<file path="config.mk">
export PLATFORM = asap7
export DESIGN_NAME = coin_acceptor
export DESIGN_NICKNAME = d
export VERILOG_FILES = /design/src/rtl/coin_acceptor.sv
export SDC_FILE = /design/constraint.sdc
export NUM_CORES = 1
export LEC_CHECK = 0
export ABC_AREA = 1
export BUFFER_PORTS_ARGS = -buffer_cell BUFx2_ASAP7_75t_R
export CAP_MARGIN = 20
export CORE_ASPECT_RATIO = 1.1
export CORE_UTILIZATION = 35
export CORNER = BC
export DETAILED_ROUTE_END_ITERATION = 12
export PLACE_DENSITY = 0.6
export SLEW_MARGIN = 5
export SYNTH_ARGS = -nofsm -noshare
export SYNTH_HDL_FRONTEND = slang
export SYNTH_SLANG_ARGS = --single-unit
</file>
<file path="constraint.sdc">
# times in ps, capacitances in fF
create_clock -name clk -period 190 [get_ports clk]
set_input_delay 9.5 -clock clk [delete_from_list [all_inputs] [get_ports clk]]
set_output_delay 9.5 -clock clk [all_outputs]
set_load 5 [all_outputs]
</file>
<file path="src/rtl/coin_acceptor.sv">
// Coin sensor front end: synchronises and debounces two coin lines, turns debounced
// rising edges into single-cycle credit/reject pulses, and keeps saturating tallies.
module coin_acceptor #(
    parameter int unsigned DEBOUNCE = 4,
    parameter int unsigned LOCKOUT  = 3,
    parameter int unsigned CNT_W    = 8
) (
    input  logic             clk,
    input  logic             reset,
    input  logic             raw_half,
    input  logic             raw_one,
    input  logic             accept_en,
    output logic             half,
    output logic             one,
    output logic             reject,
    output logic [CNT_W-1:0] half_cnt,
    output logic [CNT_W-1:0] one_cnt,
    output logic [CNT_W-1:0] rej_cnt
);

    localparam int unsigned DB_W   = 8;
    localparam int unsigned LK_W   = 8;
    localparam int unsigned ST_W   = 9;
    // A coin held across reset needs this long to reach the debounced level.
    localparam int unsigned SETTLE = DEBOUNCE + 2;

    typedef enum logic [1:0] {
        IDLE     = 2'd0,
        LOCK     = 2'd1,
        WAIT_REL = 2'd2
    } state_t;

    // Bit 0 is the 50-cent line, bit 1 the 1-dollar line.
    logic [1:0]            sync1_q, sync2_q;
    logic [1:0]            deb_q, deb_d, deb_prev_q;
    logic [1:0][DB_W-1:0]  dbc_q, dbc_d;
    logic [1:0]            ev;

    state_t                state_q, state_d;
    logic [LK_W-1:0]       lock_q, lock_d;
    logic [ST_W-1:0]       settle_q, settle_d;
    logic                  settle_done;

    logic                  half_q, half_d;
    logic                  one_q, one_d;
    logic                  rej_q, rej_d;
    logic                  inc_half, inc_one, inc_rej;
    logic [CNT_W-1:0]      half_cnt_q, half_cnt_d;
    logic [CNT_W-1:0]      one_cnt_q, one_cnt_d;
    logic [CNT_W-1:0]      rej_cnt_q, rej_cnt_d;

    // Synchronisers, debounce state and post-reset settle counter.
    always_ff @(posedge clk or posedge reset) begin
        if (reset) begin
            sync1_q    <= '0;
            sync2_q    <= '0;
            deb_q      <= '0;
            deb_prev_q <= '0;
            dbc_q      <= '0;
            settle_q   <= '0;
        end else begin
            sync1_q    <= {raw_one, raw_half};
            sync2_q    <= sync1_q;
            deb_q      <= deb_d;
            deb_prev_q <= deb_q;
            dbc_q      <= dbc_d;
            settle_q   <= settle_d;
        end
    end

    always_comb begin
        deb_d = deb_q;
        dbc_d = dbc_q;
        for (int i = 0; i < 2; i++) begin
            if (sync2_q[i] == deb_q[i]) begin
                dbc_d[i] = '0;
            end else if (dbc_q[i] == DB_W'(DEBOUNCE - 1)) begin
                deb_d[i] = ~deb_q[i];
                dbc_d[i] = '0;
            end else begin
                dbc_d[i] = dbc_q[i] + DB_W'(1);
            end
        end
    end

    assign ev          = deb_q & ~deb_prev_q;
    assign settle_done = (settle_q == ST_W'(SETTLE));
    assign settle_d    = settle_done ? settle_q : settle_q + ST_W'(1);

    // Control FSM state and registered outputs.
    always_ff @(posedge clk or posedge reset) begin
        if (reset) begin
            state_q    <= WAIT_REL;
            lock_q     <= '0;
            half_q     <= 1'b0;
            one_q      <= 1'b0;
            rej_q      <= 1'b0;
            half_cnt_q <= '0;
            one_cnt_q  <= '0;
            rej_cnt_q  <= '0;
        end else begin
            state_q    <= state_d;
            lock_q     <= lock_d;
            half_q     <= half_d;
            one_q      <= one_d;
            rej_q      <= rej_d;
            half_cnt_q <= half_cnt_d;
            one_cnt_q  <= one_cnt_d;
            rej_cnt_q  <= rej_cnt_d;
        end
    end

    always_comb begin
        state_d  = state_q;
        lock_d   = lock_q;
        half_d   = 1'b0;
        one_d    = 1'b0;
        rej_d    = 1'b0;
        inc_half = 1'b0;
        inc_one  = 1'b0;
        inc_rej  = 1'b0;
        case (state_q)
            IDLE: begin
                if (ev == 2'b11) begin
                    rej_d   = 1'b1;
                    inc_rej = 1'b1;
                    state_d = WAIT_REL;
                end else if (ev[0]) begin
                    if (!accept_en || deb_q[1]) begin
                        rej_d   = 1'b1;
                        inc_rej = 1'b1;
                        state_d = WAIT_REL;
                    end else begin
                        half_d   = 1'b1;
                        inc_half = 1'b1;
                        lock_d   = '0;
                        state_d  = LOCK;
                    end
                end else if (ev[1]) begin
                    if (!accept_en || deb_q[0]) begin
                        rej_d   = 1'b1;
                        inc_rej = 1'b1;
                        state_d = WAIT_REL;
                    end else begin
                        one_d   = 1'b1;
                        inc_one = 1'b1;
                        lock_d  = '0;
                        state_d = LOCK;
                    end
                end
            end
            LOCK: begin
                if (|ev) begin
                    rej_d   = 1'b1;
                    inc_rej = 1'b1;
                end else if (lock_q == LK_W'(LOCKOUT - 1)) begin
                    state_d = WAIT_REL;
                end else begin
                    lock_d = lock_q + LK_W'(1);
                end
            end
            WAIT_REL: begin
                if (|ev) begin
                    rej_d   = 1'b1;
                    inc_rej = 1'b1;
                end
                if (settle_done && deb_q == 2'b00) begin
                    state_d = IDLE;
                end
            end
            default: state_d = WAIT_REL;
        endcase
    end

    // Saturating tallies.
    always_comb begin
        half_cnt_d = half_cnt_q;
        one_cnt_d  = one_cnt_q;
        rej_cnt_d  = rej_cnt_q;
        if (inc_half && half_cnt_q != '1) half_cnt_d = half_cnt_q + CNT_W'(1);
        if (inc_one && one_cnt_q != '1)   one_cnt_d  = one_cnt_q + CNT_W'(1);
        if (inc_rej && rej_cnt_q != '1)   rej_cnt_d  = rej_cnt_q + CNT_W'(1);
    end

    assign half     = half_q;
    assign one      = one_q;
    assign reject   = rej_q;
    assign half_cnt = half_cnt_q;
    assign one_cnt  = one_cnt_q;
    assign rej_cnt  = rej_cnt_q;

endmodule
</file>
### Yosys cells after proc, flatten, opt, wreduce, memory -nomap -nowiden

Index checks and enable logic that the tools add are counted.

| word-level totals | value |
|---|---|
| register bits | 70 |
| output and inout port bits | 27 |
| word-level logic and storage cells | 103 |

| cells by class | value |
|---|---|
| add/sub/neg operators | 7 |
| eq/ne operators | 21 |
| mux-type cells | 37 |
| bitwise operators | 6 |
| reduce and logical (&&, ||, !) cells | 16 |

Operator list:

| kind | count |
|---|---|
| $mux 8 | 11 |
| $add 8x1->8 const B | 6 |
| $eq 8x2->1 const B | 3 |
| $ne 8x8->1 const B | 3 |
| $mux 2 | 8 |
| $pmux 8 s2 | 1 |
| $mux 1 | 15 |
| $ne 2x2->1 const B | 5 |
| $add 9x1->9 const B | 1 |
| $eq 9x3->1 const B | 1 |
| $ne 3x3->1 const B | 3 |
| $reduce_and 7->1 | 1 |
| $pmux 2 s3 | 1 |
| $eq 2x2->1 const B | 2 |
| $logic_and 1x1->1 | 4 |
| $logic_not 2->1 | 2 |
| $ne 4x4->1 const B | 1 |
| $not 1->1 | 4 |
| $reduce_and 2->1 | 2 |
| $reduce_and 4->1 | 1 |
| $reduce_or 2->1 | 2 |
| $and 2x2->2 | 1 |
| $eq 1x1->1 | 2 |
| $eq 2x1->1 const B | 1 |
| other kinds (5) | 6 |

### Longest topological paths before layout

Gate-level depths: netlist of the first run.

| depth | value |
|---|---|
| word-level depth | 8 |
| depth in mapped cells | 9 |

### Worst setup path before layout of the first run

Ideal clock, no wire load.

| timing | value |
|---|---|
| path type | flip-flop to flip-flop |
| start | register state_q[0] |
| end | register lock_q[0] |
| arrival time | 180.6 ps |
| data required time | 174.7 ps |
| path slack | -5.9 ps |
| stages on the path, launching flop included | 8 |
| buffers on the path | 0 |
| clock period less this slack | 195.9 ps |
| cells stage by stage | DFFASRHQNx1 > INVx1 > NAND2x1 > INVx2 > OAI21x1 > NAND2x2 > NAND2x2 > OAI21x1 |

| on the way | value |
|---|---|
| cells in the longest elaborated chain, start to end | 3 |
| elaborated cells between the ends (all ways) | 11 |
| those cells by class | eq/ne (7); mux (1); reduce/logical (3) |

RTL lines:

| item | RTL line | RTL |
|---|---|---|
| start: declaration | 39 | `state_t state_q, state_d;` |
| start signal: assignment | 102 | `state_q <= state_d;` |
| $eq 2x1->1 / $logic_not 2->1 (equally long branches) | 122 | `case (state_q)` |
| $ne 2x2->1 (no line), or another cell as far along | -- |  |
| $reduce_and 7->1 (no line) | -- |  |
| end signal: assignment | 103 | `lock_q <= lock_d;` |
| end: declaration | 40 | `logic [LK_W-1:0] lock_q, lock_d;` |

Several ways; a longest one is shown, not always the timed one.
A chain may end at the register's enable or synchronous reset.

### Worst setup path in the final report of the first run

| timing | value |
|---|---|
| start | register state_q[0] |
| end | register lock_q[1] |

The elaborated chain is that of the path after synthesis.

==> summary.txt, run 1 <==
Outcome
  – Outcome: completed

Die
  – Core box area: 161 sq um
  – I/O pins: 32
  – Die area: 219 sq um
  – Die width: 14.2 um
  – Row cnt: 49
  – Chip height: 15.4 um
  – Initial Util: 35.7%

Global route
  – GRT Residual Overflow: 0
  – Gr usage total: 5.61%
  – Largest net degree at the start of global routing: 31
  – Vias in the first global route: 3,649
  – Global-route wire length before repair: 1.60 mm

Final layout
  – # diodes: 0
  – Share of layout cells above drive strength 1: 30.4%
  – Layout Utilization: 45.0%
  – Final instance area: 72.4 sq um
  – Area grow syn2layout: 26.0%
  – Layout fillers: 845
  – Net count, final: 565

Drt
  – WL M4: 50 um
  – Wire length per cell: 1.39 um
  – Residual DRC: 0
  – Antenna Nets Post-Route: 0
  – Detailed router's first-iteration violation count: 69
  – Drt via density: 5.51
  – Vias: 3,652
  – WL M3: 472 um
  – M2 WL: 370 um
  – Final wirelength: 919 um
  – First-pass iteration count of the detailed router: 3

Clock network
  – Root Driver: BUFx4
  – # clock sinks: 70
  – TritonCTS buffer count: 9
  – H-tree depth: 3
  – CTS tree: built
  – Clock Latency Late Sink: 47 ps
  – Reg clk slew, reported paths: 17 ps
  – Deepest clock path buffer count: 2

Synth
  – Most frequent cells after synthesis: DFFASRHQNx1, INVx1, NAND2x1
  – Yosys top cell area share: 46.2%
  – Post-Syn Area: 57.4 sq um
  – Mean Syn Cell Area: 0.145 sq um
  – Cell taking the most area after synthesis: DFFASRHQNx1
  – Yosys warnings: 1
  – Asr flop ratio synth: 100%
  – Seq/Total Area, Yosys: 46.2%
  – Synth area leaders: DFFASRHQNx1, OAI21x1, NAND2x1
  – FF+latch count, synth: 70
  – Commonest register cell after synthesis: DFFASRHQNx1
  – Post-Syn Instances: 396
  – Synth cell types: 31

Critical path
  – Crit path DAT: 219 ps
  – CP max FO: 8
  – Critical Path End Type: flip-flop
  – Crit Path Class: flip-flop to flip-flop
  – Slowest stage cell, crit path: DFFASRHQNx1
  – Slowest stage delay, CP: 57 ps
  – Req. time, crit path: 222 ps
  – Reg2Reg Depth: 9
  – Worst setup SP type: flip-flop
  – CP Cell Sequence: NAND2x2 > INVx3 > NAND2x2 > BUFx6f > INVx3 > AOI21x1 > BUFx6f > OAI21x1 > OAI21x1

Timing
  – Setup TNS: 0 ps
  – Clock Skews: 2.79 ps
  – Final Max Slew Viols: 0
  – Final hold violation count: 0
  – Crit path time final: 186 ps
  – Fmax: 5.37 GHz
  – Hold_ws: 6.82 ps
  – Final setup vio count: 0
  – Rel. slew slack: 76.5%
  – Final period util: 98.0%
  – RSZ-0062 raised after global routing: yes
  – Tightest Pin Transition: 75.1 ps

Power
  – Power Density: 36,600 nW/um^2
  – Clock group share of total power: 15.1%
  – Sw frac: 45.6%
  – Flop pwr share: 27.0%
  – Cell-internal power: 1440 uW
  – Psw: 1210 uW
  – Total power: 2650 uW
  – Static Leakage: 0.0368 uW
  – Maximum VDD drop: 8650 uV
  – Comb pwr share: 58.0%

Place
  – Cell Area, Placed: 68.2 sq um
  – Count of buffers from port buffering: 31
  – Gpl congestion: 0.558
  – Final HPWL DP: 687 um

Run
  – Number of max-cap violations: 0

Hold path
  – Type of the most critical hold path: input port to flip-flop
  – Worst Hold Depth: 5
-- registers in the layout (all words and copies together) (netlist names) --
signal      count
rej_cnt         8
sync2_q         2
state_q         2
half            1
one_cnt         8
deb_q           2
sync1_q         2
dbc_q          16
settle_q        9
half_cnt        8
lock_q          8
deb_prev_q      2
one             1
reject          1
-- cell type report --
type                    count  area, sq um  area share, %
multi-input cells         246         27.3           37.8
flip-flops and latches     70         26.5           36.7
repair buffers             85         7.16           9.89
inverters                  78         3.67           5.08
tie cells                  70         3.06           4.23
well taps                  98         2.86           3.95
clock buffers              12         1.40           1.93
clock inverters             4        0.350          0.483
-- cell usage in the layout, fill, tap and decap left out, types with 2 or more instances in the layout --
cell type,count
AND2x2,16
BUFx6f,6
NOR3x1,4
DFFASRHQNx1,70
BUFx3,36
AND4x1,4
BUFx4,9
INVx1,66
BUFx2,44
OR4x1,3
NAND3x1,6
AOI21x1,10
OA21x2,3
XNOR2x2,2
INVx5,2
INVx3,4
NAND2x1,47
AO21x1,14
XOR2x2,23
INVx2,8
OAI21x1,41
NOR2x2,3
NAND2x2,10
NOR2x1,34
XOR2x1,2
INVx4,2
TIEHIx1,70
AOI211x1,4
AND3x1,14
-- cell families (layout without fill, tap and decap cells) --
logic type,Yosys count,after routing,share of synthesized area [%]
AOI/OAI and AO/OA,74,74,14.7
xor gates and xnor gates,27,27,7.59
buffers and inverters,80,179,6.60
DFF,70,70,46.2
other,1,70,0.0761
and+or+nand+nor,144,145,24.8
-- worst max-delay path: cells and delay by family, from the launching register on --
kind,cells,cell delay [ps]
compound gates,3,25
buf+inv,4,47
flops,1,57
simple gates,2,39
-- final timing paths --
kind | slack, ps | to | from
setup / recovery | 4 | lock_q[1]$_DFFE_PP0P_ | state_q[0]$_DFFE_PP0P_
hold / removal | 7 | sync1_q[0]$_DFF_PP0_ | raw_half
setup reg to reg | 4 | lock_q[1]$_DFFE_PP0P_ | state_q[0]$_DFFE_PP0P_
hold reg to reg | 32 | sync2_q[0]$_DFF_PP0_ | sync1_q[0]$_DFF_PP0_
max in group asynchronous | 152 | state_q[1]$_DFFE_PP1P_ | reset
min in group asynchronous | 9 | dbc_q[1]$_DFF_PP0_ | reset
-- through the flow --
stage / std cells / setup WS (ps)
after floorplan: 465 / -2.54
after global placement: 623 / -1.54
after detailed placement: 623 / -4.95
after CTS: 655 / 2.92
after global routing: 663 / -2.41
final: 663 / 3.73
-- layer usage --
metal | vias to the layer above | track usage (%) | share of wire, %
M1 | 1487 | - | -
M4 | 22 | 1.59 | 5.4
M3 | 97 | 11.1 | 51
M7 | - | 0 | 0
M5 | 0 | 2.27 | 2.7
M6 | 0 | 0 | 0
M2 | 2046 | 12.5 | 40
-- power by group through the flow --
stage / sequential [uW] / combinational, uW / clock (uW)
final: 715 / 1540 / 399
after global routing: 723 / 1610 / 425
after CTS: 715 / 1470 / 408
after detailed placement: 734 / 1410 / 0
after global placement: 732 / 1400 / 0
after floorplan: 751 / 1060 / 0
-- what timing repair did --
item,in CTS,in global routing
hold buffers,12,0
endpoints found under the setup margin,12,15
gates resized for setup,0,9
cloned,1,0
setup buffers,3,8
endpoints found under the hold margin,16,0
pin swaps,1,9
Power figures use the tool's default switching activity.
==> run 2, diff against run 1 <==
Settings changed: ABC_AREA 1 to 0.
==> run 2 against run 1 <==
  * Count of clock-buffer cells in the layout is 1 higher
  * Via count decreased by 6.7%
  * Highest routed layer unchanged
  * Largest power group unchanged
  * First-iteration DRC count is 13% lower
==> summary.txt, run 2 <==
Critical path
  – CP max FO: 4 (-4)
  – Req. time, crit path: 223 ps (about the same)
  – Slowest stage cell, crit path: DFFASRHQNx1
  – CP Cell Sequence: BUFx3 > NAND2x1 > AOI221x1 > AO211x2 > OR4x1 > AOI21x1
  – FF-to-FF Start: state_q[0]$_DFFE_PP0P_
  – Slowest stage delay, CP: 51 ps (-6 ps)
  – Critical Path End Type: flip-flop
  – Reg2Reg Depth: 6 (-3)
  – Crit Path Class: flip-flop to flip-flop
  – Crit path DAT: 219 ps (about the same)
  – Reg2reg setup slack: 4 ps (about the same)
  – R2R Path End: lock_q[6]$_DFFE_PP0P_
  – Worst setup SP type: flip-flop

Power
  – Total power: 2210 uW (-16%)
  – Maximum VDD drop: 6620 uV (-23%)
  – Power Density: 33,900 nW/um^2 (-7.4%)
  – Static Leakage: 0.0334 uW (-9.1%)

Clock network
  – TritonCTS buffer count: 9 (unchanged)
  – Root Driver: BUFx4
  – Reg clk slew, reported paths: 17 ps (about the same)
  – CTS tree: built
  – # clock sinks: 70 (unchanged)
  – Deepest clock path buffer count: 2 (unchanged)
  – Clock Latency Late Sink: 47 ps (about the same)
  – H-tree depth: 3 (unchanged)

Die
  – Core box area: 143 sq um (-11%)
  – Die area: 199 sq um (-9.3%)
  – Row cnt: 46 (-6.1%)
  – I/O pins: 32 (unchanged)
  – Chip height: 14.7 um (-4.8%)
  – Die width: 13.5 um (-4.8%)
  – Initial Util: 35.9% (+0.15 points)

Timing
  – Clock Skews: 3.21 ps (+0.418 ps)
  – Crit path time final: 186 ps (-0.457 ps)
  – Setup WS post-layout: 4.19 ps (+0.457 ps)
  – Final hold violation count: 0 (unchanged)
  – RSZ-0062 raised after global routing: yes
  – Final Max Slew Viols: 0 (unchanged)
  – Fmax: 5.38 GHz (+0.25%)
  – Final setup vio count: 0 (unchanged)
  – Final period util: 97.8% (-0.24 points)
  – Setup TNS: 0 ps (unchanged)
  – Rel. slew slack: 68.4% (-8.1 points)
  – Tightest Pin Transition: 101 ps (+25.9 ps)

Final layout
  – Share of layout cells above drive strength 1: 36.6% (+6.2 points)
  – Top reg by flops: dbc_q
  – # diodes: 0 (unchanged)
  – Number of flip-flops under the largest register name: 16 (unchanged)
  – Biggest regs: dbc_q (16), settle_q (9)
  – Commonest cells after routing, fill and taps aside: DFFASRHQNx1, TIEHIx1, INVx1
  – Area grow syn2layout: 27.4%
  – Net count, final: 494 (-13%)

Drt
  – First-pass iteration count of the detailed router: 4 (+1)
  – Final wirelength: 877 um (-4.6%)
  – Residual DRC: 0 (unchanged)
  – Wire length per cell: 1.50 um (+8.0%)
  – Detailed router's first-iteration violation count: 60 (-13%)
  – Antenna Nets Post-Route: 0 (unchanged)
  – Drt via density: 5.82 (+5.6%)
  – Vias: 3,409 (-6.7%)

Global route
  – Global-route wire length before repair: 1.46 mm (-8.7%)
  – Vias in the first global route: 3,354 (-8.1%)
  – Largest net degree at the start of global routing: 31 (unchanged)
  – GRT Residual Overflow: 0 (unchanged)
  – GR Layer Usage M4: 2.77% (+1.2 points)
  – Gr busiest metal: M3
  – Gr usage total: 5.80% (+0.19 points)
  – M3 Track Usage GR: 12.3% (+1.1 points)
  – M2 GRT Util: 11.8% (-0.67 points)

Synth
  – Synth cell types: 36 (+16%)
  – Mean Syn Cell Area: 0.157 sq um (+8.4%)
  – Post-Syn Area: 51.3 sq um (-11%)
  – Synth area leaders: DFFASRHQNx1, INVx1, XOR2x2
  – Asr flop ratio synth: 100% (unchanged)
  – Yosys warnings: 1 (unchanged)
  – Most frequent cells after synthesis: DFFASRHQNx1, INVx1, NAND2x1
  – Seq/Total Area, Yosys: 51.8% (+5.6 points)
  – Post-Syn Instances: 326 (-18%)
  – Yosys top cell area share: 51.8% (+5.6 points)
  – Cell taking the most area after synthesis: DFFASRHQNx1
  – FF+latch count, synth: 70 (unchanged)
  – Commonest register cell after synthesis: DFFASRHQNx1
  – Most frequent cell after synthesis: DFFASRHQNx1

Place
  – Count of buffers from port buffering: 31 (unchanged)
  – Gpl congestion: 0.542 (-2.8%)
  – Pre-CTS WS: 5.11 ps (+10.1 ps)
  – Final HPWL DP: 668 um (-2.8%)

Run
  – Number of max-cap violations: 0 (unchanged)

Hold path
  – Type of the most critical hold path: input port to asynchronous set/reset pin

Outcome
  – Outcome: completed
-- run 2: cell count changes in the layout (fill, tap and decap cells not counted), moves of 12 or more --
cell / previous run / this run
NAND2x1: 47 / 19
OAI21x1: 41 / 14
NOR2x1: 34 / 9
INVx1: 66 / 48
OR3x1: 1 / 17
OA21x2: 3 / 16
XOR2x2: 23 / 11
-- run 2: what timing repair did --
item	in CTS	in global routing
hold endpoints to repair	30	0
endpoints found under the setup margin	0	9
setup buffers	0	5
hold buffers	10	0
gates resized for setup	0	2
-- run 2: area by class of cell --
| type | count | area [sq um] |
|---|---|---|
| tie | 70 | 3.06 |
| fill | 739 | 77.6 |
| inverter | 51 | 2.27 |
| clock inverter | 3 | 0.219 |
| timing repair buffer | 87 | 7.07 |
| multi-input combinational | 200 | 22.1 |
| tap | 92 | 2.68 |
| sequential | 70 | 26.5 |
| clock buffer | 13 | 1.37 |
-- run 2: worst max path at each step --
stage	startpoint	endpoint	depth (start not counted)
final	state_q[0]$_DFFE_PP0P_	lock_q[6]$_DFFE_PP0P_	6
after global routing	state_q[0]$_DFFE_PP0P_	lock_q[6]$_DFFE_PP0P_	6
after CTS	state_q[0]$_DFFE_PP0P_	lock_q[6]$_DFFE_PP0P_	6
after detailed placement	lock_q[4]$_DFFE_PP0P_	lock_q[2]$_DFFE_PP0P_	5
after global placement	lock_q[4]$_DFFE_PP0P_	lock_q[0]$_DFFE_PP0P_	5
after floorplan	settle_q[0]$_DFFE_PP0N_	settle_q[8]$_DFFE_PP0N_	5
-- run 2: layer usage --
layer	part of all wire, %	wire length, um
M3	53	463
M6	0	0
M5	2.7	24
M2	39	340
M7	0	0
M4	5.6	49
-- run 2: cells by family after synthesis --
group | count (synthesis) | synth area share (%)
AOI/OAI and AO/OA | 57 | 12.9
buffers and inverters | 55 | 5.49
xor gates and xnor gates | 22 | 7.05
and+or+nand+nor | 121 | 22.7
DFF | 70 | 51.8
other | 1 | 0.0853
-- run 2: worst max-delay path, delay by kind of cell (launching register included) --
kind | cells | cell delay, ps
AO/OA/AOI/OAI | 3 | 61
AND/OR/NAND/NOR | 2 | 39
flip-flops | 1 | 51
buffers and inverters | 1 | 20
-- run 2: stage by stage --
stage / utilization (%) / hold WS (ps) / instances / instance area, sq um
2_1_floorplan: - / -0.472 / 395 / 54.5
4_1_cts: 45.4 / 4.80 / 581 / 64.8
6_report: 45.7 / 5.14 / 586 / 65.3
5_1_grt: 45.7 / 4.01 / 586 / 65.3
3_5_place_dp: 43.8 / 10.7 / 555 / 62.5
3_3_place_gp: 43.8 / 10.7 / 555 / 62.5
-- run 2: where the power goes --
part	leakage (uW)	internal (uW)	switching (uW)
clock	0.00119	176	195
combinational	0.0245	550	587
sequential	0.00776	607	98.7
total	0.0334	1330	881
==> run 3, diff against run 2 <==
Settings changed: REMOVE_ABC_BUFFERS set to 1.
==> run 3 against run 2 <==
  * Sequential power decreased by 1%
  * Critical endpoint is now settle_q[8]$_DFFE_PP0N_
  * Design area up 0.83%
  * Core utilization is 0.38 points higher
  * Register-to-register slack about the same
  * Clock power increased by 25%
  * Sequential share of layout area fell by 0.33 points
==> summary.txt, run 3 (same netlist as run 2, synthesis figures left out) <==
Outcome
  – Outcome: completed

Drt
  – Final wirelength: 852 um (-2.9%)
  – Antenna Nets Post-Route: 0 (unchanged)
  – WL M3: 437 um (-5.6%)
  – Detailed router's first-iteration violation count: 40 (-33%)
  – Residual DRC: 0 (unchanged)
  – Wire length per cell: 1.45 um (-3.0%)
  – Drt via density: 5.86 (+0.65%)
  – WL M4: 58 um (+18%)
  – M2 WL: 331 um (-2.6%)
  – First-pass iteration count of the detailed router: 3 (-1)
  – Vias: 3,437 (+0.82%)

Clock network
  – TritonCTS buffer count: 9 (unchanged)
  – Root Driver: BUFx4
  – # clock sinks: 70 (unchanged)
  – CTS tree: built
  – H-tree depth: 3 (unchanged)
  – Deepest clock path buffer count: 2 (unchanged)
  – Clock Latency Late Sink: 47 ps (about the same)
  – Reg clk slew, reported paths: 17 ps (about the same)

Power
  – Power Density: 34,900 nW/um^2 (+2.8%)
  – Maximum VDD drop: 6690 uV (+1.0%)
  – Static Leakage: 0.0342 uW (+2.4%)

Final layout
  – Commonest cells after routing, fill and taps aside: DFFASRHQNx1, TIEHIx1, INVx1
  – # diodes: 0 (unchanged)
  – Share of layout cells above drive strength 1: 36.4% (-0.28 points)
  – Final Instance Count excl. Fillers: 587 (+0.17%)
  – Layout Utilization: 46.1% (+0.38 points)
  – Number of flip-flops under the largest register name: 16 (unchanged)
  – Area grow syn2layout: 28.4%
  – Net count, final: 496 (+0.40%)
  – Top reg by flops: dbc_q
  – Biggest regs: dbc_q (16), settle_q (9)

Timing
  – Final hold violation count: 0 (unchanged)
  – Final setup vio count: 0 (unchanged)
  – Fmax: 5.41 GHz (+0.61%)
  – Clock Skews: 2.99 ps (-0.223 ps)
  – Setup WS post-layout: 5.31 ps (+1.12 ps)
  – Rel. slew slack: 71.4% (+3.0 points)
  – Setup TNS: 0 ps (unchanged)
  – Final Max Slew Viols: 0 (unchanged)
  – Crit path time final: 185 ps (-1.12 ps)
  – RSZ-0062 raised after global routing: no
  – Final period util: 97.2% (-0.59 points)
  – Tightest Pin Transition: 91.5 ps (-9.51 ps)

Hold path
  – Type of the most critical hold path: input port to flip-flop
  – Critical hold path startpoint: accept_en
  – Worst Hold Depth: 3
  – Hold endpoint: one$_DFF_PP0_

Global route
  – Global-route wire length before repair: 1.44 mm (-1.4%)
  – Gr usage total: 5.61% (-0.18 points)
  – Largest net degree at the start of global routing: 27 (-13%)
  – Vias in the first global route: 3,297 (-1.7%)
  – GRT Residual Overflow: 0 (unchanged)

Critical path
  – Critical Path End Type: flip-flop
  – Worst setup SP type: flip-flop
  – R2R Path End: settle_q[8]$_DFFE_PP0N_
  – Slowest stage cell, crit path: DFFASRHQNx1
  – Reg2Reg Depth: 5 (-1)
  – CP Cell Sequence: OR3x1 > OR2x2 > OR3x1 > OR3x1 > XOR2x2
  – Crit Path Class: flip-flop to flip-flop
  – Reg2reg setup slack: 5 ps (about the same)
  – Slowest stage delay, CP: 45 ps (-7 ps)
  – Crit-path most repeated cell: OR3x1
  – CP max FO: 3 (-1)
  – FF-to-FF Start: settle_q[0]$_DFFE_PP0N_
  – Req. time, crit path: 222 ps (about the same)
  – Crit path DAT: 217 ps (-2 ps)

Die
  – Core box area: 143 sq um (unchanged)
  – Die width: 13.5 um (unchanged)
  – Chip height: 14.7 um (unchanged)
  – I/O pins: 32 (unchanged)
  – Row cnt: 46 (unchanged)
  – Die area: 199 sq um (unchanged)
  – Initial Util: 35.9% (unchanged)

Place
  – Pre-CTS WS: 5.43 ps (+0.317 ps)
  – Placed insts: 559 (+0.72%)
  – Gpl congestion: 0.550 (+1.4%)
  – Final HPWL DP: 642 um (-3.9%)
  – Count of buffers from port buffering: 31 (unchanged)

Run
  – Number of max-cap violations: 0 (unchanged)
==> run 3: layout make-up <==
class,count,area [sq um]
inverters,51,2.27
clock buffers,14,1.97
fillers,737,77.0
well taps,92,2.68
repair buffers,89,7.29
clock inverters,1,0.0875
flip-flops and latches,70,26.5
tie cells,70,3.06
multi-input cells,200,21.9
==> run 3: what timing repair did <==
| item | CTS | global route |
|---|---|---|
| hold buffers | 10 | 1 |
| gates resized for setup | 0 | 1 |
| setup endpoints to repair | 0 | 2 |
| hold endpoints to repair | 25 | 1 |
| setup buffers | 0 | 2 |
==> run 3: worst max-delay path, delay by kind of cell (launching register included) <==
kind / cells / cell delay, ps
XOR/XNOR: 1 / 25
flip-flops: 1 / 45
AND/OR/NAND/NOR: 4 / 99
==> run 3: metal layers <==
layer,track usage [%],part of all wire (%)
M3,11.5,51
M6,0,0
M5,2.14,2.8
M2,12.0,39
M4,1.89,6.8
M7,0,0
==> run 3: stage by stage <==
step | hold slack (ps) | cell area, sq um | total power [uW]
finish | 4.70 | 65.8 | 2290
global route | 3.39 | 65.8 | 2380
CTS | 1.57 | 65.5 | 2300
detailed placement | 10.7 | 62.7 | 1830
global placement | 10.8 | 62.7 | 1820
floorplan | -0.472 | 53.7 | 1510
==> run 3: worst max-delay path by stage <==
stage	depth (start not counted)	start	to	slack (ps)
global route	5	settle_q[0]$_DFFE_PP0N_	settle_q[8]$_DFFE_PP0N_	0.5
detailed placement	6	state_q[0]$_DFFE_PP0P_	lock_q[6]$_DFFE_PP0P_	5
finish	5	settle_q[0]$_DFFE_PP0N_	settle_q[8]$_DFFE_PP0N_	5
global placement	6	state_q[0]$_DFFE_PP0P_	lock_q[6]$_DFFE_PP0P_	8
CTS	6	state_q[0]$_DFFE_PP0P_	lock_q[6]$_DFFE_PP0P_	2
floorplan	5	state_q[1]$_DFFE_PP1P_	rej_cnt[5]$_DFFE_PP0P_	-5
==> run 3: report_power, final <==
group | total (uW) | leakage [uW] | switching [uW] | internal, uW
registers | 698 | 0.00776 | 90.6 | 607
clock network | 464 | 0.00174 | 195 | 269
logic | 1130 | 0.0247 | 593 | 540
